$ cat src/rtl/morse_pkg.sv
// Morse digit receiver: shared timing defaults, FSM states and digit code table.
// The digit encoder is meant to take its table from here as well.
package morse_pkg;

  localparam int unsigned CLK_HZ_DEF = 100_000_000;

  // A mark shorter than this is treated as line noise.
  function automatic int unsigned glitch_len(input int unsigned dot);
    return dot / 4;
  endfunction

  // Midpoint between dot and dash lengths.
  function automatic int unsigned dash_thresh(input int unsigned dot,
                                              input int unsigned dash);
    return (dot + dash) / 2;
  endfunction

  // A mark this long means the line is stuck high.
  function automatic int unsigned max_mark(input int unsigned dash);
    return 2 * dash;
  endfunction

  // Silence this long closes the current digit.
  function automatic int unsigned end_gap(input int unsigned pause);
    return pause / 2;
  endfunction

  typedef enum logic [2:0] {
    IDLE,
    MARK,
    SPACE,
    EMIT,
    WAIT_LOW
  } state_t;

  typedef struct packed {
    logic       hit;
    logic [3:0] digit;
  } lookup_t;

  // Digit to 5-symbol pattern, MSB sent first, 1 = dash.
  function automatic logic [4:0] digit_pattern(input logic [3:0] d);
    logic [4:0] p;
    p = 5'b00000;
    case (d)
      4'd0:    p = 5'b11111;
      4'd1:    p = 5'b01111;
      4'd2:    p = 5'b00111;
      4'd3:    p = 5'b00011;
      4'd4:    p = 5'b00001;
      4'd5:    p = 5'b00000;
      4'd6:    p = 5'b10000;
      4'd7:    p = 5'b11000;
      4'd8:    p = 5'b11100;
      4'd9:    p = 5'b11110;
      default: p = 5'b00000;
    endcase
    return p;
  endfunction

  // Pattern back to digit; hit is clear for patterns outside the table.
  function automatic lookup_t pattern_digit(input logic [4:0] p);
    lookup_t r;
    r = '0;
    for (int i = 0; i < 10; i++) begin
      if (digit_pattern(4'(i)) == p) begin
        r.hit   = 1'b1;
        r.digit = 4'(i);
      end
    end
    return r;
  endfunction

endpackage

$ cat src/rtl/morse_sync.sv
// Two-flop synchroniser for the asynchronous Morse line,
// with rise/fall strobes taken on the synchronised level.
module morse_sync (
  input  logic clk,
  input  logic rst,
  input  logic d_in,
  output logic s_out,
  output logic rise,
  output logic fall
);

  logic meta_q;
  logic sync_q;
  logic prev_q;

  // Resynchronise the line and keep one cycle of history for edges.
  always_ff @(posedge clk or posedge rst) begin
    if (rst) begin
      meta_q <= 1'b0;
      sync_q <= 1'b0;
      prev_q <= 1'b0;
    end else begin
      meta_q <= d_in;
      sync_q <= meta_q;
      prev_q <= sync_q;
    end
  end

  assign s_out = sync_q;
  assign rise  = sync_q & ~prev_q;
  assign fall  = ~sync_q & prev_q;

endmodule

$ cat src/rtl/morse_code_decoder.sv
// Morse digit receiver: times marks and spaces on the line, collects
// five dot/dash symbols and strobes out the decoded digit 0-9.
module morse_code_decoder
  import morse_pkg::*;
#(
  parameter int unsigned CLK_HZ      = CLK_HZ_DEF,
  parameter int unsigned DOT_LEN     = CLK_HZ * 1,
  parameter int unsigned DASH_LEN    = CLK_HZ * 3,
  parameter int unsigned SYMBOL_GAP  = CLK_HZ / 2,
  parameter int unsigned DIGIT_PAUSE = CLK_HZ * 10
) (
  input  logic       clk,
  input  logic       rst,
  input  logic       morse_in,
  output logic [3:0] digit_out,
  output logic       digit_valid,
  output logic       decode_err,
  output logic [2:0] symbol_cnt,
  output logic       busy
);

  localparam logic [31:0] GLITCH_LEN  = glitch_len(DOT_LEN);
  localparam logic [31:0] DASH_THRESH = dash_thresh(DOT_LEN, DASH_LEN);
  localparam logic [31:0] MAX_MARK    = max_mark(DASH_LEN);
  localparam logic [31:0] END_GAP     = end_gap(DIGIT_PAUSE);

  // An intra-digit space must end well before the digit-close gap.
  if (SYMBOL_GAP >= end_gap(DIGIT_PAUSE)) begin : g_gap_chk
    $error("SYMBOL_GAP must be shorter than DIGIT_PAUSE/2");
  end

  logic        s_in;
  logic        rise;
  logic        fall;

  logic [31:0] timer_q;
  logic        tmr_clr;

  state_t      state_q;
  state_t      state_nxt;
  logic [4:0]  shift_q;
  logic [4:0]  shift_nxt;
  logic [2:0]  cnt_q;
  logic [2:0]  cnt_nxt;
  logic        ovf_q;
  logic        ovf_nxt;
  logic        busy_q;
  logic        busy_nxt;
  logic [3:0]  digit_q;
  logic [3:0]  digit_nxt;

  logic        valid;
  logic        err;
  logic        is_dash;
  lookup_t     lk;

  morse_sync u_sync (
    .clk   (clk),
    .rst   (rst),
    .d_in  (morse_in),
    .s_out (s_in),
    .rise  (rise),
    .fall  (fall)
  );

  // Mark/space timer: restarts on each line edge, saturates at all-ones.
  always_ff @(posedge clk or posedge rst) begin
    if (rst) begin
      timer_q <= '0;
    end else if (tmr_clr) begin
      timer_q <= '0;
    end else if (timer_q != '1) begin
      timer_q <= timer_q + 32'd1;
    end
  end

  // State and digit context registers.
  always_ff @(posedge clk or posedge rst) begin
    if (rst) begin
      state_q <= IDLE;
      shift_q <= '0;
      cnt_q   <= '0;
      ovf_q   <= 1'b0;
      busy_q  <= 1'b0;
      digit_q <= '0;
    end else begin
      state_q <= state_nxt;
      shift_q <= shift_nxt;
      cnt_q   <= cnt_nxt;
      ovf_q   <= ovf_nxt;
      busy_q  <= busy_nxt;
      digit_q <= digit_nxt;
    end
  end

  // Next-state, symbol classification and strobe generation.
  always_comb begin
    state_nxt = state_q;
    shift_nxt = shift_q;
    cnt_nxt   = cnt_q;
    ovf_nxt   = ovf_q;
    busy_nxt  = busy_q;
    digit_nxt = digit_q;
    valid     = 1'b0;
    err       = 1'b0;
    tmr_clr   = rise | fall;
    is_dash   = (timer_q >= DASH_THRESH);
    lk        = pattern_digit(shift_q);

    case (state_q)
      IDLE: begin
        if (s_in) begin
          state_nxt = MARK;
          tmr_clr   = 1'b1;
        end
      end

      MARK: begin
        if (fall) begin
          if (timer_q < GLITCH_LEN) begin
            state_nxt = (cnt_q != 3'd0) ? SPACE : IDLE;
          end else begin
            shift_nxt = {shift_q[3:0], is_dash};
            if (cnt_q == 3'd5) begin
              ovf_nxt = 1'b1;
            end else begin
              cnt_nxt = cnt_q + 3'd1;
            end
            busy_nxt  = 1'b1;
            state_nxt = SPACE;
          end
        end else if (timer_q >= MAX_MARK) begin
          err       = 1'b1;
          shift_nxt = '0;
          cnt_nxt   = '0;
          ovf_nxt   = 1'b0;
          busy_nxt  = 1'b0;
          state_nxt = WAIT_LOW;
        end
      end

      SPACE: begin
        // The digit-close gap takes priority over a simultaneous mark.
        if (timer_q == END_GAP) begin
          state_nxt = EMIT;
        end else if (rise) begin
          state_nxt = MARK;
        end
      end

      EMIT: begin
        if ((cnt_q == 3'd5) && !ovf_q && lk.hit) begin
          valid     = 1'b1;
          digit_nxt = lk.digit;
        end else begin
          err = 1'b1;
        end
        shift_nxt = '0;
        cnt_nxt   = '0;
        ovf_nxt   = 1'b0;
        busy_nxt  = 1'b0;
        state_nxt = IDLE;
      end

      WAIT_LOW: begin
        if (!s_in) begin
          state_nxt = IDLE;
        end
      end

      default: begin
        state_nxt = IDLE;
      end
    endcase
  end

  assign digit_valid = valid;
  assign decode_err  = err;
  assign digit_out   = valid ? lk.digit : digit_q;
  assign symbol_cnt  = cnt_q;
  assign busy        = busy_q;

endmodule

$ cat config.mk
export PLATFORM = asap7
export DESIGN_NAME = morse_code_decoder
export DESIGN_NICKNAME = d
export VERILOG_FILES = /design/src/rtl/morse_pkg.sv /design/src/rtl/morse_sync.sv /design/src/rtl/morse_code_decoder.sv
export SDC_FILE = /design/constraint.sdc
export NUM_CORES = 1
export LEC_CHECK = 0
export BUFFER_PORTS_ARGS = -buffer_cell BUFx2_ASAP7_75t_R
export CAP_MARGIN = 10
export CELL_PAD_IN_SITES_DETAIL_PLACEMENT = 1
export CELL_PAD_IN_SITES_GLOBAL_PLACEMENT = 2
export CORE_AREA = 1 1 13.7 13.9
export CORNER = TC
export CTS_BUF_LIST = BUFx8_ASAP7_75t_R BUFx16f_ASAP7_75t_R
export DETAILED_ROUTE_END_ITERATION = 12
export DIE_AREA = 0 0 14.7 14.9
export PLACE_DENSITY = 0.73
export SYNTH_ARGS = -nofsm -noshare
export SYNTH_HDL_FRONTEND = slang
export SYNTH_SLANG_ARGS = --single-unit
$ cat constraint.sdc
# times in ps, capacitances in fF
create_clock -name clk -period 754 [get_ports clk]
set_input_delay 75.4 -clock clk [delete_from_list [all_inputs] [get_ports clk]]
set_output_delay 75.4 -clock clk [all_outputs]
set_load 1 [all_outputs]
$ cat asap7_excerpts/config.mk
# Some lines of asap7/config.mk
# A value set with ?= is a default, which the design's own settings replace.
export DONT_USE_CELLS          = *x1p*_ASAP7* *xp*_ASAP7*
export DONT_USE_CELLS          += SDF* ICG*
export IO_PLACER_H             ?= M4
export IO_PLACER_V             ?= M5
export MIN_ROUTING_LAYER       ?= M2
export MIN_CLK_ROUTING_LAYER   ?= M4
export MAX_ROUTING_LAYER       ?= M7
$ cat asap7_excerpts/tech.lef
# Some lines of asap7/lef/asap7_tech_1x_201209.lef
LAYER M2
  TYPE ROUTING ;
  DIRECTION HORIZONTAL ;
  WIDTH 0.018 ;
  PITCH 0.045 0.036 ;
END M2
LAYER M3
  TYPE ROUTING ;
  DIRECTION VERTICAL ;
  PITCH 0.036 ;
  WIDTH 0.018 ;
END M3
LAYER M4
  TYPE ROUTING ;
  DIRECTION HORIZONTAL ;
  PITCH 0.048 ;
  WIDTH 0.024 ;
END M4
LAYER M5
  TYPE ROUTING ;
  DIRECTION VERTICAL ;
  PITCH 0.048 ;
  WIDTH 0.024 ;
END M5
LAYER M6
  TYPE ROUTING ;
  DIRECTION HORIZONTAL ;
  PITCH 0.064 ;
  WIDTH 0.032 ;
END M6
LAYER M7
  TYPE ROUTING ;
  DIRECTION VERTICAL ;
  PITCH 0.064 ;
  WIDTH 0.032 ;
  TYPE ROUTING ;
  DIRECTION VERTICAL ;
END M7
# Some lines of asap7/lef/asap7sc7p5t_28_R_1x_220121a.lef
SITE asap7sc7p5t
  CLASS CORE ;
  SIZE 0.054 BY 0.270 ;
END asap7sc7p5t
$ cat asap7_excerpts/setRC.tcl
# Some lines of asap7/setRC.tcl
# Resistance in kohm and capacitance in fF, per um of wire. Final timing uses extracted values instead.
set_layer_rc -layer M2 -resistance 4.62311E-02 -capacitance 1.84542E-01
set_layer_rc -layer M3 -resistance 3.63251E-02 -capacitance 1.53955E-01
set_layer_rc -layer M4 -resistance 2.03083E-02 -capacitance 1.89434E-01
set_layer_rc -layer M5 -resistance 1.93005E-02 -capacitance 1.71593E-01
set_layer_rc -layer M6 -resistance 1.18619E-02 -capacitance 1.76146E-01
set_layer_rc -layer M7 -resistance 1.25311E-02 -capacitance 1.47030E-01
set_wire_rc -signal -resistance 3.23151E-02 -capacitance 1.73323E-01
set_wire_rc -clock -resistance 5.13971E-02 -capacitance 1.44549E-01
$ cat asap7_excerpts/cells.lib
/* Excerpt of the cell library that the flow read, with its values unchanged. Cells: for some kinds
   of gate, the type with the most instances after synthesis (run 1). Some cells of the worst setup
   path after layout (run 1) are included. Some of that path's arcs have their delay table, in full.
   The other tables are samples, cut to their first index points. All files have the units and
   conditions of the first. Everything else is left out. */
/* asap7/lib/NLDM/asap7sc7p5t_INVBUF_RVT_TT_nldm_220122.lib.gz */
library (asap7sc7p5t_INVBUF_RVT_TT_nldm_211120) {
  delay_model : table_lookup;
  capacitive_load_unit (1,ff);
  leakage_power_unit : "1pW";
  time_unit : "1ps";
  voltage_unit : "1V";
  input_threshold_pct_fall : 50;
  input_threshold_pct_rise : 50;
  nom_temperature : 25;
  nom_voltage : 0.7;
  output_threshold_pct_fall : 50;
  output_threshold_pct_rise : 50;
  slew_lower_threshold_pct_fall : 10;
  slew_lower_threshold_pct_rise : 10;
  slew_upper_threshold_pct_fall : 90;
  slew_upper_threshold_pct_rise : 90;
  operating_conditions (PVT_0P7V_25C) {
    process : 1;
    temperature : 25;
    voltage : 0.7;
  }
  cell (BUFx2_ASAP7_75t_R) {
    area : 0.0729;
    leakage_power () {
      value : 136.426;
    }
    pin (Y) {
      direction : output;
      function : "A";
    }
    pin (A) {
      direction : input;
      capacitance : 0.534279;
    }
  }
  cell (INVx1_ASAP7_75t_R) {
    area : 0.04374;
    leakage_power () {
      value : 51.1588;
    }
    pin (Y) {
      direction : output;
      function : "!A";
    }
    pin (A) {
      direction : input;
      capacitance : 0.619928;
    }
  }
}
/* asap7/lib/NLDM/asap7sc7p5t_OA_RVT_TT_nldm_211120.lib.gz */
library (asap7sc7p5t_OA_RVT_TT_nldm_211120) {
  power_lut_template (power_template_7x7_x1) {
    variable_1 : input_transition_time;
    variable_2 : total_output_net_capacitance;
  }
  cell (OAI21x1_ASAP7_75t_R) {
    area : 0.11664;
    leakage_power () {
      value : 140.085;
    }
    pin (Y) {
      direction : output;
      function : "(!A1 * !A2) + (!B)";
      internal_power () {
        related_pin : "B";
        when : "(!A1 * A2)";
        rise_power (power_template_7x7_x1) {
          index_1 ("5, 10, 20");
          index_2 ("0.72, 1.44");
          values ( \
            "0.340016, 0.343668", \
            "0.330112, 0.336726", \
            "0.325808, 0.327741" \
          );
        }
      }
    }
    pin (A1) {
      direction : input;
      capacitance : 1.1124;
    }
    pin (A2) {
      direction : input;
      capacitance : 0.952497;
    }
    pin (B) {
      direction : input;
      capacitance : 1.25069;
    }
  }
}
/* asap7/lib/NLDM/asap7sc7p5t_SEQ_RVT_TT_nldm_220123.lib */
library (asap7sc7p5t_SEQ_RVT_TT_nldm_220123) {
  power_lut_template (passive_power_template_7x1) {
    variable_1 : input_transition_time;
  }
  cell (DFFASRHQNx1_ASAP7_75t_R) {
    area : 0.37908;
    leakage_power () {
      value : 288.555;
    }
    pin (QN) {
      direction : output;
      function : "IQN";
    }
    pin (CLK) {
      direction : input;
      capacitance : 0.462899;
      internal_power () {
        when : "(!D * !RESETN * !SETN * !QN)";
        rise_power (passive_power_template_7x1) {
          index_1 ("5, 10");
          values ( \
            "0.267014, 0.264108" \
          );
        }
      }
    }
    pin (D) {
      direction : input;
      capacitance : 0.561679;
    }
    pin (RESETN) {
      direction : input;
      capacitance : 0.73979;
    }
    pin (SETN) {
      direction : input;
      capacitance : 1.07945;
    }
    ff (IQN,IQNN) {
      clear : "!SETN";
      clocked_on : "CLK";
      next_state : "!D";
      preset : "!RESETN";
    }
  }
}
/* asap7/lib/NLDM/asap7sc7p5t_SIMPLE_RVT_TT_nldm_211120.lib.gz */
library (asap7sc7p5t_SIMPLE_RVT_TT_nldm_211120) {
  lu_table_template (delay_template_7x7_x1) {
    variable_1 : input_net_transition;
    variable_2 : total_output_net_capacitance;
  }
  cell (NAND2x1_ASAP7_75t_R) {
    area : 0.08748;
    pin (Y) {
      direction : output;
      function : "(!A) + (!B)";
      timing () {
        related_pin : "A";
        timing_sense : negative_unate;
        timing_type : combinational;
        cell_rise (delay_template_7x7_x1) {
          index_1 ("5, 10, 20, 40, 80, 160, 320");
          index_2 ("0.72, 1.44, 2.88, 5.76, 11.52, 23.04, 46.08");
          values ( \
            "10.3771, 13.3413, 19.1228, 30.5845, 53.379, 98.8811, 189.833", \
            "12.0925, 15.154, 20.9162, 32.3863, 55.2153, 100.62, 191.583", \
            "15.7507, 18.7545, 24.5881, 36.0576, 58.8838, 104.254, 195.214", \
            "21.3315, 25.3203, 32.1452, 43.7216, 66.2966, 111.945, 202.613", \
            "29.1912, 34.8475, 43.9521, 58.3469, 81.6269, 126.7, 217.199", \
            "40.4332, 48.1528, 60.5689, 80.4883, 110.823, 157.212, 247.532", \
            "57.4361, 67.6185, 84.5849, 111.54, 153.242, 214.379, 309.309" \
          );
        }
      }
    }
    pin (A) {
      direction : input;
      capacitance : 0.990183;
    }
    pin (B) {
      direction : input;
      capacitance : 0.990331;
    }
  }
  cell (OR3x1_ASAP7_75t_R) {
    area : 0.08748;
    leakage_power () {
      value : 98.7865;
    }
    pin (Y) {
      direction : output;
      function : "(A) + (B) + (C)";
    }
    pin (A) {
      direction : input;
      capacitance : 0.591509;
    }
    pin (B) {
      direction : input;
      capacitance : 0.553062;
    }
    pin (C) {
      direction : input;
      capacitance : 0.553348;
    }
  }
  cell (OR5x1_ASAP7_75t_R) {
    area : 0.11664;
    pin (Y) {
      direction : output;
      function : "(A) + (B) + (C) + (D) + (E)";
      timing () {
        related_pin : "E";
        timing_sense : positive_unate;
        timing_type : combinational;
        cell_fall (delay_template_7x7_x1) {
          index_1 ("5, 10, 20, 40, 80, 160, 320");
          index_2 ("0.72, 1.44, 2.88, 5.76, 11.52, 23.04, 46.08");
          values ( \
            "45.4282, 49.9858, 57.2298, 69.0952, 89.6148, 127.793, 202.651", \
            "46.5301, 51.051, 58.3369, 70.1981, 90.7104, 128.885, 203.747", \
            "48.4148, 52.9409, 60.2208, 72.0801, 92.6114, 130.787, 205.631", \
            "51.6454, 56.1852, 63.4548, 75.3126, 95.836, 134.026, 208.878", \
            "56.4926, 61.1164, 68.4875, 80.4544, 101.062, 139.182, 214.048", \
            "62.7173, 67.5539, 75.1443, 87.3886, 108.389, 146.953, 221.826", \
            "71.0968, 76.2651, 84.3625, 97.1768, 118.579, 157.382, 232.573" \
          );
        }
      }
    }
    pin (A) {
      direction : input;
      capacitance : 0.516661;
    }
    pin (B) {
      direction : input;
      capacitance : 0.469667;
    }
    pin (C) {
      direction : input;
      capacitance : 0.468006;
    }
    pin (D) {
      direction : input;
      capacitance : 0.468636;
    }
    pin (E) {
      direction : input;
      capacitance : 0.505944;
    }
  }
}
Word-level counts from Yosys, hierarchy flattened. Index checks and enable logic that the tools add are counted.

Equal/unequal tests: 23. Reduce and logical (&&, ||, !) cells: 13. Add/sub/neg operators: 2. Mux-type cells: 47. Shift-type cells: 0. $mul: 0. Bitwise operators: 5. Div/mod/pow operators: 0. $lt $le $gt $ge: 3.

Operator list (number): $mux 5 (13); $mux 32 (2); $add 32x1->32 const B (1); $eq 32x29->1 const B (1); $ge 32x28->1 const B (1); $ge 32x30->1 const B (1); $lt 32x25->1 const B (1); $ne 32x32->1 const B (1); $mux 3 (10); $eq 5x5->1 const A (5); $ne 3x3->1 const B (5); $mux 1 (13); $pmux 3 s4 (1); $reduce_and 4->1 (3); $pmux 5 s2 (1); $eq 3x2->1 const B (2); $eq 3x3->1 const B (2); $pmux 1 s2 (3); $pmux 3 s2 (1); $eq 1x5->1 const A (1); $eq 2x5->1 const A (1); $eq 3x5->1 const A (1); $eq 4x5->1 const A (1); $logic_not 5->1 (1); other kinds (16) (21).

Bits in latches: 0. Memories: 0. Register bits after elaboration: 52. Input bits: 3. Bits in writable memories: 0. Logic and storage cells: 103. ROM bits: 0. Output and inout bits: 10.

Longest topological paths before layout. Gate-level depths: netlist (run 1).

Word-level depth: 15. Depth in mapped cells: 9. Gate-level depth less buffers: 7.

Modules after synthesis. Synthesis (run 1) repeated with hierarchy kept, for this count alone.

Cell total of the unflattened synthesis: 348. Area total of the unflattened synthesis: 48.333 sq um.

By module, submodules not included: morse_code_decoder (area each 46.743 sq um, cells each 339, sequential area each 18.575 sq um, instances 1); morse_sync (area each 1.589 sq um, cells each 9, sequential area each 1.137 sq um, instances 1).

Worst setup path after synthesis (run 1). Ideal clock, no wire load.

Path type: register to output. Start: register timer_q[24]. End: output decode_err. Data required time: 678.6 ps. Arrival time: 306.9 ps. Cell stages (with the launch flop): 7. Buffers on the path: 0. Path slack: 371.7 ps. Path through: DFFASRHQNx1 OR4x1 OR5x1 OR5x1 AO32x1 AO211x2 NAND2x1.

Cells in the longest elaborated chain, start to end: 4.

RTL lines: from (decl) (RTL line morse_code_decoder.sv:36) `logic [31:0] timer_q;`; from (signal assigned) (RTL line morse_code_decoder.sv:73) `timer_q <= timer_q + 32'd1;`; $ge 32x30->1 (RTL line morse_code_decoder.sv:132) `end else if (timer_q >= MAX_MARK) begin`; $mux 1 (RTL line morse_code_decoder.sv:132); $mux 1 (RTL line morse_code_decoder.sv:119) `if (fall) begin`; $pmux 1 s2 (RTL line morse_code_decoder.sv:110) `case (state_q)`; to (decl) (RTL line morse_code_decoder.sv:17) `output logic decode_err,`.

Every way passes these cells.

Worst setup path after layout (run 1). Same ends and word-level chain as after synthesis.

Use of the excerpt's cells after synthesis (run 1).
Instances and area: DFFASRHQNx1 (number 52, area of all instances 19.712 sq um); INVx1 (number 29, area of all instances 1.268 sq um); OR3x1 (number 24, area of all instances 2.100 sq um); OAI21x1 (number 23, area of all instances 2.683 sq um); BUFx2 (number 20, area of all instances 1.458 sq um); NAND2x1 (number 17, area of all instances 1.487 sq um); OR5x1 (number 4, area of all instances 0.467 sq um); other types (27) (number 183, area of all instances 19.464 sq um); all cells (number 352, area of all instances 48.639 sq um).

Slew, load and delay along the final worst setup path (run 1). Extracted parasitics: loads include the wires, and delays are computed at the effective capacitance, not at the whole load.

Path type: register to output. Launch clock arrival: 50.3 ps.

Arcs: DFFASRHQNx1 (timing arc CLK to QN, transitions rise to fall, wire delay to the input 0.0 ps, input slew 19.6 ps, load capacitance 5.40 fF, cell delay 83.7 ps); OR4x1 (timing arc C to Y, transitions fall to fall, wire delay to the input 0.5 ps, input slew 56.1 ps, load capacitance 3.05 fF, cell delay 56.5 ps); OR5x1 (timing arc D to Y, transitions fall to fall, wire delay to the input 0.7 ps, input slew 31.4 ps, load capacitance 0.61 fF, cell delay 49.2 ps); OR5x1 (timing arc E to Y, transitions fall to fall, wire delay to the input 0.1 ps, input slew 15.4 ps, load capacitance 1.93 fF, cell delay 54.4 ps); AO32x1 (timing arc B1 to Y, transitions fall to fall, wire delay to the input 0.2 ps, input slew 26.4 ps, load capacitance 2.24 fF, cell delay 41.0 ps); AO211x2 (timing arc C to Y, transitions fall to fall, wire delay to the input 0.2 ps, input slew 22.4 ps, load capacitance 2.35 fF, cell delay 29.5 ps); NAND2x1 (timing arc A to Y, transitions fall to rise, wire delay to the input 0.2 ps, input slew 14.2 ps, load capacitance 0.60 fF, cell delay 13.1 ps); BUFx2 (timing arc A to Y, transitions rise to rise, wire delay to the input 0.0 ps, input slew 13.2 ps, load capacitance 1.20 fF, cell delay 19.4 ps).

Arrival time: 399.2 ps. Data required time: 678.6 ps. Path slack: 279.4 ps.

==> flow_summary.json, run 1 <==
{
  "async_flop_share": 1.00,
  "numCtsBuffers": 5,
  "ys.flop_type": "DFFASRHQNx1",
  "setup.worst_path.end_class": "primary output",
  "worst-path-buf-inv": 1,
  "crit_chain": "OR4x1 -> OR5x1 -> OR5x1 -> AO32x1 -> AO211x2 -> NAND2x1 -> BUFx2",
  "clk_latency_ps": 51,
  "dieArea_um2": 219,
  "cp_slowest_cell": "DFFASRHQNx1",
  "routedWlPerCell_um": 2.11,
  "layout_min_cycle_time_ps": 475,
  "clk_pin_slew_ps": 20,
  "dp.cells": 486,
  "path_common_cell": "OR5x1",
  "vias_per_cell": 7.18,
  "grt_max_degree": 53,
  "outcome": "finished, final reports clean",
  "cts_root_buf": "BUFx8",
  "fin_area_um2": 53.9,
  "grt_pass1_wl_um": 1700,
  "worstSetupPathType": "reg2out",
  "placed_area_um2": 52.7,
  "finalMaxSlewViolations": 0,
  "cp.required_ps": 679,
  "powerDensity_nw_per_um2": 3360,
  "hold_slack_ps": 23.9,
  "drt_iter0_markers": 59,
  "ant_nets": 0,
  "gp_congestion": 0.558,
  "initial_core_util": 0.303,
  "dp_hpwl_um": 744,
  "post_cts.repair.setup_buffers": 0,
  "synth.yosys.warnings": 1,
  "fin_crit_sh": 0.629,
  "p_leak_nw": 38.7,
  "rr_startpoint": "timer_q[6]$_DFFE_PP0P_",
  "startpoint": "timer_q[24]$_DFFE_PP0P_",
  "cts_hold_buf": 0,
  "yosysTopAreaCell": "DFFASRHQNx1",
  "grtUsageTotal": 0.0594,
  "min-delay-start": "morse_in",
  "clock_sinks": 52,
  "arrival_ps": 399,
  "stdcell_count": 494,
  "skew_ps": 3.04,
  "cts_buffer_depth": 2,
  "power_w": 0.000181,
  "cts_max_level": 2,
  "irDropWorstVdd_mv": 1.20,
  "area_growth_syn_to_layout_pct": 10.9,
  "ys_seq_elements": 52,
  "syn_area_um2": 48.6,
  "rows": 47,
  "avgSynthCellArea_um2": 0.138,
  "synth.distinct_cells": 34,
  "synthTopCellsByArea": "DFFASRHQNx1, OAI21x1, OR4x1",
  "core_region_area_um2": 160,
  "maxSlewHeadroom": 0.260,
  "fin_tns_setup_ps": 0,
  "die_h_um": 14.9,
  "worst_setup_path_start_kind": "flop",
  "hold_viol": 0,
  "hold_path.class": "in2reg",
  "setup_viol": 0,
  "worstMarginPinSlew_ps": 237,
  "antenna_cells": 0,
  "cts_resized": 0,
  "crit_family": "simple AND/OR/NAND/NOR gates",
  "cp_max_fo": 7,
  "final_nets": 402,
  "io_buffers": 12,
  "routed_wl_um": 1040,
  "die_w_um": 14.7,
  "netlist_instances": 352,
  "grt_remaining_overflow": 0,
  "synthTopCellsByCount": "DFFASRHQNx1, INVx1, OR3x1",
  "tritoncts": "done",
  "synth_top_cell_area_share": 0.405,
  "synth_most_common_cell": "DFFASRHQNx1",
  "drive_above_1_share": 0.220,
  "fmax_mhz": 2110,
  "yosysSeqAreaShare": 0.405,
  "io_pins": 13,
  "drc": 0,
  "rsz0062_at_grt": "no",
  "max_stage_delay_ps": 84,
  "drtPass1Iterations": 4,
  "via_count": 3547,
  "cap_violations": 0,
  "grt_pass1_vias": 3452
}
[final timing paths]
check                                     endpoint  slack (ps)  cells after the start
max                                     decode_err         279                      7
min                        u_sync.meta_q$_DFF_PP0_          24                      1
max reg2reg                timer_q[13]$_DFFE_PP0P_         361                      6
min reg2reg                 u_sync.s_out$_DFF_PP0_          47                      1
max in group asynchronous  timer_q[28]$_DFFE_PP0P_         630                      2
min in group asynchronous   digit_q[0]$_DFFE_PP0P_          73                      2
[power breakdown]
| part | leakage, nW | internal [W] | switching (W) | total [W] |
|---|---|---|---|---|
| clock network | 1.64 | 0.0000286 | 0.0000293 | 0.0000578 |
| logic | 29.5 | 0.0000236 | 0.0000338 | 0.0000575 |
| registers | 7.56 | 0.0000569 | 0.00000880 | 0.0000657 |
| total | 38.7 | 0.000109 | 0.0000719 | 0.000181 |
[state kept, by name (all words and copies together) (netlist names)]
register and flops:
state_q 3, u_sync.meta_q 1, ovf_q 1, busy 1, timer_q 32, symbol_cnt 3
shift_q 5, u_sync.prev_q 1, u_sync.s_out 1, digit_q 4
[cells by family (layout without fill, tap and decap cells)]
group	Yosys count	after routing	synth area share
DFF	52	52	0.405
AOI/OAI and AO/OA	93	93	0.216
xor gates and xnor gates	10	10	0.0330
and+or+nand+nor	144	144	0.283
other	1	52	0.000899
buffers and inverters	52	49	0.0626
[area by class of cell]
cell class | instances | area, µm²
Clock buffer | 6 | 1.05
Clock inverter | 2 | 0.175
Fill cell | 926 | 106
Inverter | 29 | 1.28
Multi-Input combinational cell | 247 | 25.8
Sequential cell | 52 | 19.7
Tap cell | 94 | 2.74
Tie cell | 52 | 2.27
Timing Repair Buffer | 12 | 0.875
[metal layers]
layer	global-route usage	routed length, µm
M3	0.131	558
M7	0	0
M2	0.129	422
M4	0.0129	46
M5	0.0121	14
M6	0	0
[cells in the final DEF (no fill, tap or decap), types with 13 or more instances in the layout]
| cell type | Yosys | routed |
|---|---|---|
| AND2x2 | 14 | 14 |
| AND3x1 | 16 | 16 |
| AND4x1 | 13 | 13 |
| AO21x1 | 18 | 18 |
| DFFASRHQNx1 | 52 | 52 |
| INVx1 | 29 | 28 |
| NAND2x1 | 17 | 17 |
| OA21x2 | 18 | 18 |
| OAI21x1 | 23 | 23 |
| OR3x1 | 24 | 24 |
| OR4x1 | 23 | 23 |
| TIEHIx1 | 1 | 52 |
[through the flow]
stage | util | worst slack, ps
finish | 0.336 | 279
global route | 0.336 | 267
CTS | 0.336 | 280
detailed placement | 0.329 | 339
global placement | 0.329 | 342
floorplan | - | 372
No activity file was read; power rests on OpenSTA's default activity.
==> run 2, diff against run 1 <==
--- a/config.mk
+++ b/config.mk
@@ -14,7 +14,7 @@
 export CTS_BUF_LIST = BUFx8_ASAP7_75t_R BUFx16f_ASAP7_75t_R
 export DETAILED_ROUTE_END_ITERATION = 12
 export DIE_AREA = 0 0 14.7 14.9
-export PLACE_DENSITY = 0.73
+export PLACE_DENSITY = 0.75
 export SYNTH_ARGS = -nofsm -noshare
 export SYNTH_HDL_FRONTEND = slang
 export SYNTH_SLANG_ARGS = --single-unit
==> constraint.sdc (replaced) <==
# times in ps, capacitances in fF
create_clock -name clk -period 410 [get_ports clk]
set_input_delay 41 -clock clk [delete_from_list [all_inputs] [get_ports clk]]
set_output_delay 41 -clock clk [all_outputs]
set_load 1 [all_outputs]
==> run 2 against run 1 <==
  * Sequential share of layout area down 1.7 points
  * Routed wire length up 1.2%
  * Cell area up 4.8%
  * Clock skew up 0.22 ps
  * Via count up 0.79%
  * Hold slack worse by 16 ps
  * Critical endpoint unchanged
  * Largest power group is now combinational cells
==> flow_summary.json, run 2 (synthesis gave the netlist of run 1 again) <==
{
  "outcome": "finished, final reports clean",
  "finalWorstSetupSlack_ps": 7.48,
  "arrival_ps": 362,
  "via_count": 3575,
  "grt.m3_usage": 0.127,
  "setup.worst_path.end_class": "primary output",
  "numCtsBuffers": 5,
  "rsz0062_at_grt": "yes",
  "grt_pass1_wl_um": 1730,
  "hold_viol": 0,
  "routed_wl_um": 1050,
  "grt_remaining_overflow": 0,
  "grt_pass1_vias": 3421,
  "p_leak_nw": 44.4,
  "top_register": "timer_q",
  "vias_per_cell": 6.81,
  "worst_setup_path_start_kind": "flop",
  "drtPass1Iterations": 4,
  "seqPwrFrac": 0.342,
  "layout_min_cycle_time_ps": 403,
  "fin_area_um2": 56.6,
  "fmax_mhz": 2480,
  "maxSlewHeadroom": 0.286,
  "cap_violations": 0,
  "initial_core_util": 0.303,
  "setup_viol": 0,
  "cts_max_level": 2,
  "p_comb_frac": 0.361,
  "irDropWorstVdd_mv": 1.98,
  "drc": 0,
  "antenna_cells": 0,
  "io_buffers": 12,
  "dieArea_um2": 219,
  "drive_above_1_share": 0.271,
  "grt_max_degree": 53,
  "clk_latency_ps": 51,
  "cts_buffer_depth": 2,
  "skew_ps": 3.26,
  "largest_reg_flops": 32,
  "dp_hpwl_um": 758,
  "gp_congestion": 0.564,
  "tritoncts": "done",
  "die_h_um": 14.9,
  "io_pins": 13,
  "worstMarginPinSlew_ps": 228,
  "m2_usage": 0.140,
  "worstSetupPathType": "reg2out",
  "cp.required_ps": 369,
  "powerDensity_nw_per_um2": 5910,
  "use_m4": 0.0134,
  "stdcell_count": 525,
  "area_growth_syn_to_layout_pct": 16.3,
  "placed_area_um2": 54.1,
  "reg_top3": "timer_q: 32 flops, shift_q: 5 flops, digit_q: 4 flops",
  "p_switching_w": 0.000128,
  "grtUsageTotal": 0.0606,
  "fin_crit_sh": 0.982,
  "pre_cts_ws_ps": 42.1,
  "clock_sinks": 52,
  "busiest_layer": "M2",
  "finalMaxSlewViolations": 0,
  "core_region_area_um2": 160,
  "final_nets": 433,
  "drt_iter0_markers": 81,
  "p_int_w": 0.000206,
  "rows": 47,
  "ant_nets": 0,
  "fin_util": 0.353,
  "p_sw_frac": 0.382,
  "cp_max_fo": 4,
  "pwr-share-clk": 0.297,
  "dp.cells": 502,
  "cts_resized": 0,
  "die_w_um": 14.7,
  "most-common-layout-cells": "DFFASRHQNx1, TIEHIx1, INVx1, BUFx3, OR3x1",
  "cts_root_buf": "BUFx8",
  "hold_path.class": "in2reg",
  "hold_slack_ps": 7.87,
  "routedWlPerCell_um": 2.01,
  "clk_pin_slew_ps": 18
}
[run 2: changes by cell type in the layout (fill, tap and decap cells not counted)]
| cell | delta |
|---|---|
| BUFx2 | +1 |
| BUFx3 | +30 |
| INVx1 | +2 |
| INVx3 | -1 |
| INVx5 | -1 |
[run 2: power by group through the flow]
stage,combinational [W],clock (W),sequential [W]
after floorplan,0.000104,0,0.000115
after global placement,0.000116,0,0.000118
after detailed placement,0.000117,0,0.000118
after CTS,0.000117,0.000102,0.000115
after global routing,0.000129,0.000107,0.000115
final,0.000121,0.0000993,0.000115
[run 2: critical path, stage by stage (launching register included)]
cell and delay [ps]:
DFFASRHQNx1 62, OR4x1 50, OR5x1 48, OR5x1 49, AO32x1 39, AO211x2 29, NAND2x1 14, BUFx2 20
[run 2: area by class of cell]
cell class	count	area, µm²
inverter	29	1.28
clock inverter	2	0.0875
clock buffer	6	1.05
tap	94	2.74
multi-input combinational	247	25.8
sequential	52	19.7
timing repair buffer	43	3.57
tie	52	2.27
fill	938	104
[run 2: path summary, 6_finish.rpt]
check / from / endpoint / slack [ps] / depth (start not counted)
max in group asynchronous: rst / timer_q[22]$_DFFE_PP0P_ / 322 / 2
setup reg to reg: timer_q[14]$_DFFE_PP0P_ / timer_q[26]$_DFFE_PP0P_ / 44 / 7
min in group asynchronous: rst / digit_q[2]$_DFFE_PP0P_ / 44 / 2
setup / recovery: timer_q[22]$_DFFE_PP0P_ / decode_err / 7 / 7
hold reg to reg: u_sync.meta_q$_DFF_PP0_ / u_sync.s_out$_DFF_PP0_ / 47 / 1
hold / removal: morse_in / u_sync.meta_q$_DFF_PP0_ / 8 / 2
[run 2: per-layer routing]
layer / share of wire / vias up / wire (µm)
M7: 0 / - / 0
M6: 0 / 0 / 0
M5: 0.012 / 0 / 13
M4: 0.048 / 11 / 51
M3: 0.52 / 112 / 546
M2: 0.42 / 2078 / 441
M1: - / 1374 / -
[run 2: through the flow]
stage                     total power (W)  setup TNS (ps)
after floorplan                  0.000219               0
after global placement           0.000234               0
after detailed placement         0.000234               0
after CTS                        0.000334           -2.84
after global routing             0.000351           -3.97
final                            0.000334               0
[run 2: what timing repair did]
| item | in CTS | in global routing |
|---|---|---|
| pin swaps | 0 | 3 |
| endpoints found under the setup margin | 2 | 2 |
| setup buffers | 4 | 10 |
| endpoints found under the hold margin | 1 | 0 |
| hold buffers | 1 | 0 |
==> run 3, diff against run 2 <==
--- a/config.mk
+++ b/config.mk
@@ -5,7 +5,6 @@
 export SDC_FILE = /design/constraint.sdc
 export NUM_CORES = 1
 export LEC_CHECK = 0
-export BUFFER_PORTS_ARGS = -buffer_cell BUFx2_ASAP7_75t_R
 export CAP_MARGIN = 10
 export CELL_PAD_IN_SITES_DETAIL_PLACEMENT = 1
 export CELL_PAD_IN_SITES_GLOBAL_PLACEMENT = 2
@@ -14,7 +13,8 @@
 export CTS_BUF_LIST = BUFx8_ASAP7_75t_R BUFx16f_ASAP7_75t_R
 export DETAILED_ROUTE_END_ITERATION = 12
 export DIE_AREA = 0 0 14.7 14.9
-export PLACE_DENSITY = 0.75
+export DONT_BUFFER_PORTS = 1
+export PLACE_DENSITY = 0.74
 export SYNTH_ARGS = -nofsm -noshare
 export SYNTH_HDL_FRONTEND = slang
 export SYNTH_SLANG_ARGS = --single-unit
==> run 3 against run 2 <==
  * Global-route usage is 0.26 points lower
  * Routed wire length is 3.0% lower
  * Clock skew is 0.13 ps lower
  * Hold slack hardly changed
  * Sequential power hardly changed
  * Count of clock-buffer cells in the layout stayed put
  * Non-clock buffer count is 20 lower
  * First-iteration DRC count is 42% higher
  * Clock power hardly changed
==> flow_summary.json, run 3 (synthesis gave the netlist of run 1 again) <==
{
  "outcome": "finished, final reports clean",
  "powerDensity_nw_per_um2": 5900,
  "antenna_cells": 0,
  "most-common-layout-cells": "DFFASRHQNx1, TIEHIx1, INVx1, OR3x1",
  "routedWlPerCell_um": 2.02,
  "drtPass1Iterations": 4,
  "fin_util": 0.343,
  "dr_wl_m4_um": 52,
  "crit_family": "simple AND/OR/NAND/NOR gates",
  "largest_reg_flops": 32,
  "clk_latency_ps": 51,
  "cts_buffer_depth": 2,
  "core_region_area_um2": 160,
  "maxSlewHeadroom": 0.281,
  "p_comb_frac": 0.338,
  "dieArea_um2": 219,
  "reg_top3": "timer_q: 32 flops, shift_q: 5 flops, digit_q: 4 flops",
  "grt_remaining_overflow": 0,
  "cts_max_level": 2,
  "ant_nets": 0,
  "initial_core_util": 0.303,
  "die_w_um": 14.7,
  "tritoncts": "done",
  "p_switching_w": 0.000126,
  "min_path_cells": 2,
  "setup.worst_path.end_class": "primary output",
  "cp_slowest_cell": "DFFASRHQNx1",
  "io_buffers": 0,
  "min-delay-start": "morse_in",
  "rr_startpoint": "timer_q[3]$_DFFE_PP0P_",
  "hold_end": "u_sync.meta_q$_DFF_PP0_",
  "cts_resized": 0,
  "crit_chain": "OR4x1 -> OR5x1 -> OR5x1 -> AO32x1 -> AO211x2 -> NAND2x1",
  "fin_crit_sh": 0.980,
  "setup_viol": 0,
  "layout_min_cycle_time_ps": 402,
  "hold_viol": 0,
  "clk_pin_slew_ps": 19,
  "cap_violations": 0,
  "area_growth_syn_to_layout_pct": 13.0,
  "cp_max_fo": 4,
  "p_leak_nw": 41.5,
  "worst-path-buf-inv": 0,
  "grt_pass1_vias": 3260,
  "clock_sinks": 52,
  "cp_num_cells": 6,
  "io_pins": 13,
  "wl_m2_um": 430,
  "p_sw_frac": 0.388,
  "rows": 47,
  "drt_iter0_markers": 115,
  "drive_above_1_share": 0.236,
  "grtUsageTotal": 0.0581,
  "worstMarginPinSlew_ps": 230,
  "vias_per_cell": 6.85,
  "filler_cell_count": 910,
  "via_count": 3460,
  "gp_congestion": 0.562,
  "max_stage_delay_ps": 72,
  "top_register": "timer_q",
  "seqPwrFrac": 0.355,
  "dp_hpwl_um": 751,
  "routed_wl_um": 1020,
  "irDropWorstVdd_mv": 1.66,
  "grt_max_degree": 53,
  "numCtsBuffers": 5,
  "pwr-share-clk": 0.307,
  "final_nets": 413,
  "drc": 0,
  "cts_root_buf": "BUFx8",
  "r2r_setup_slack_ps": 43,
  "wl_m3_um": 522,
  "arrival_ps": 361,
  "worst_setup_path_start_kind": "flop",
  "r2r_cells": 6,
  "fmax_mhz": 2490,
  "finalWorstSetupSlack_ps": 8.00,
  "finalMaxSlewViolations": 0,
  "skew_ps": 3.13,
  "die_h_um": 14.9,
  "worstSetupPathType": "reg2out",
  "path_common_cell": "OR5x1",
  "rr_endpoint": "timer_q[26]$_DFFE_PP0P_",
  "grt_pass1_wl_um": 1640,
  "pre_cts_ws_ps": 34.3,
  "p_int_w": 0.000198,
  "hold_path.class": "in2reg",
  "cp.required_ps": 369
}
==> run 3: area by class of cell <==
class / count / area, µm² / area share
flip-flops and latches: 52 / 19.7 / 0.359
multi-input cells: 247 / 25.8 / 0.470
well taps: 94 / 2.74 / 0.0499
repair buffers: 23 / 1.98 / 0.0361
inverters: 29 / 1.28 / 0.0233
clock buffers: 6 / 1.05 / 0.0191
tie cells: 52 / 2.27 / 0.0414
clock inverters: 2 / 0.0875 / 0.00159
==> run 3: what timing repair did <==
| action | 4_1_cts | 5_1_grt |
|---|---|---|
| endpoints found under the hold margin | 1 | 0 |
| setup endpoints to repair | 1 | 2 |
| setup buffers | 1 | 6 |
| pin swaps | 1 | 4 |
| hold buffers | 2 | 0 |
==> run 3: worst reg2reg max path: cells and delay by family, from the launching register on <==
family                    cells  stage delay (ps)
and+or+nand+nor               5              238
DFF                           1               75
xor gates and xnor gates      1               36
==> run 3: per-layer routing <==
| layer | global-route usage | up-vias | share of wire |
|---|---|---|---|
| M1 | - | 1334 | - |
| M2 | 0.134 | 2003 | 0.42 |
| M3 | 0.118 | 106 | 0.51 |
| M4 | 0.0145 | 17 | 0.051 |
| M5 | 0.0154 | 0 | 0.017 |
| M6 | 0 | 0 | 0 |
| M7 | 0 | - | 0 |
==> run 3: worst max path at each step <==
stage	startpoint	slack, ps	endpoint
after global placement	timer_q[24]$_DFFE_PP0P_	41	symbol_cnt[1]$_DFFE_PP0P_
after floorplan	timer_q[24]$_DFFE_PP0P_	51	shift_q[2]$_DFFE_PP0P_
final	timer_q[25]$_DFFE_PP0P_	8	decode_err
after global routing	timer_q[25]$_DFFE_PP0P_	-0.1	decode_err
after CTS	timer_q[25]$_DFFE_PP0P_	0.08	decode_err
after detailed placement	timer_q[24]$_DFFE_PP0P_	34	symbol_cnt[1]$_DFFE_PP0P_
==> run 3: power groups by stage <==
stage	Clock (W)	Combinational (W)	Sequential [W]
floorplan	0	0.000104	0.000115
global placement	0	0.000109	0.000118
detailed placement	0	0.000110	0.000118
CTS	0.000102	0.000111	0.000115
global route	0.000106	0.000116	0.000116
finish	0.0000994	0.000110	0.000115
==> run 3: per-stage QoR <==
stage          std cells  hold slack (ps)  cell area, µm²  total power, W  setup TNS (ps)
2_1_floorplan        403             30.6            50.9        0.000219               0
3_3_place_gp         488             30.7            53.1        0.000227               0
3_5_place_dp         488             30.7            53.1        0.000228               0
4_1_cts              499             6.28            54.4        0.000328               0
5_1_grt              505             5.45            55.0        0.000339          -0.127
6_report             505             7.89            55.0        0.000324               0
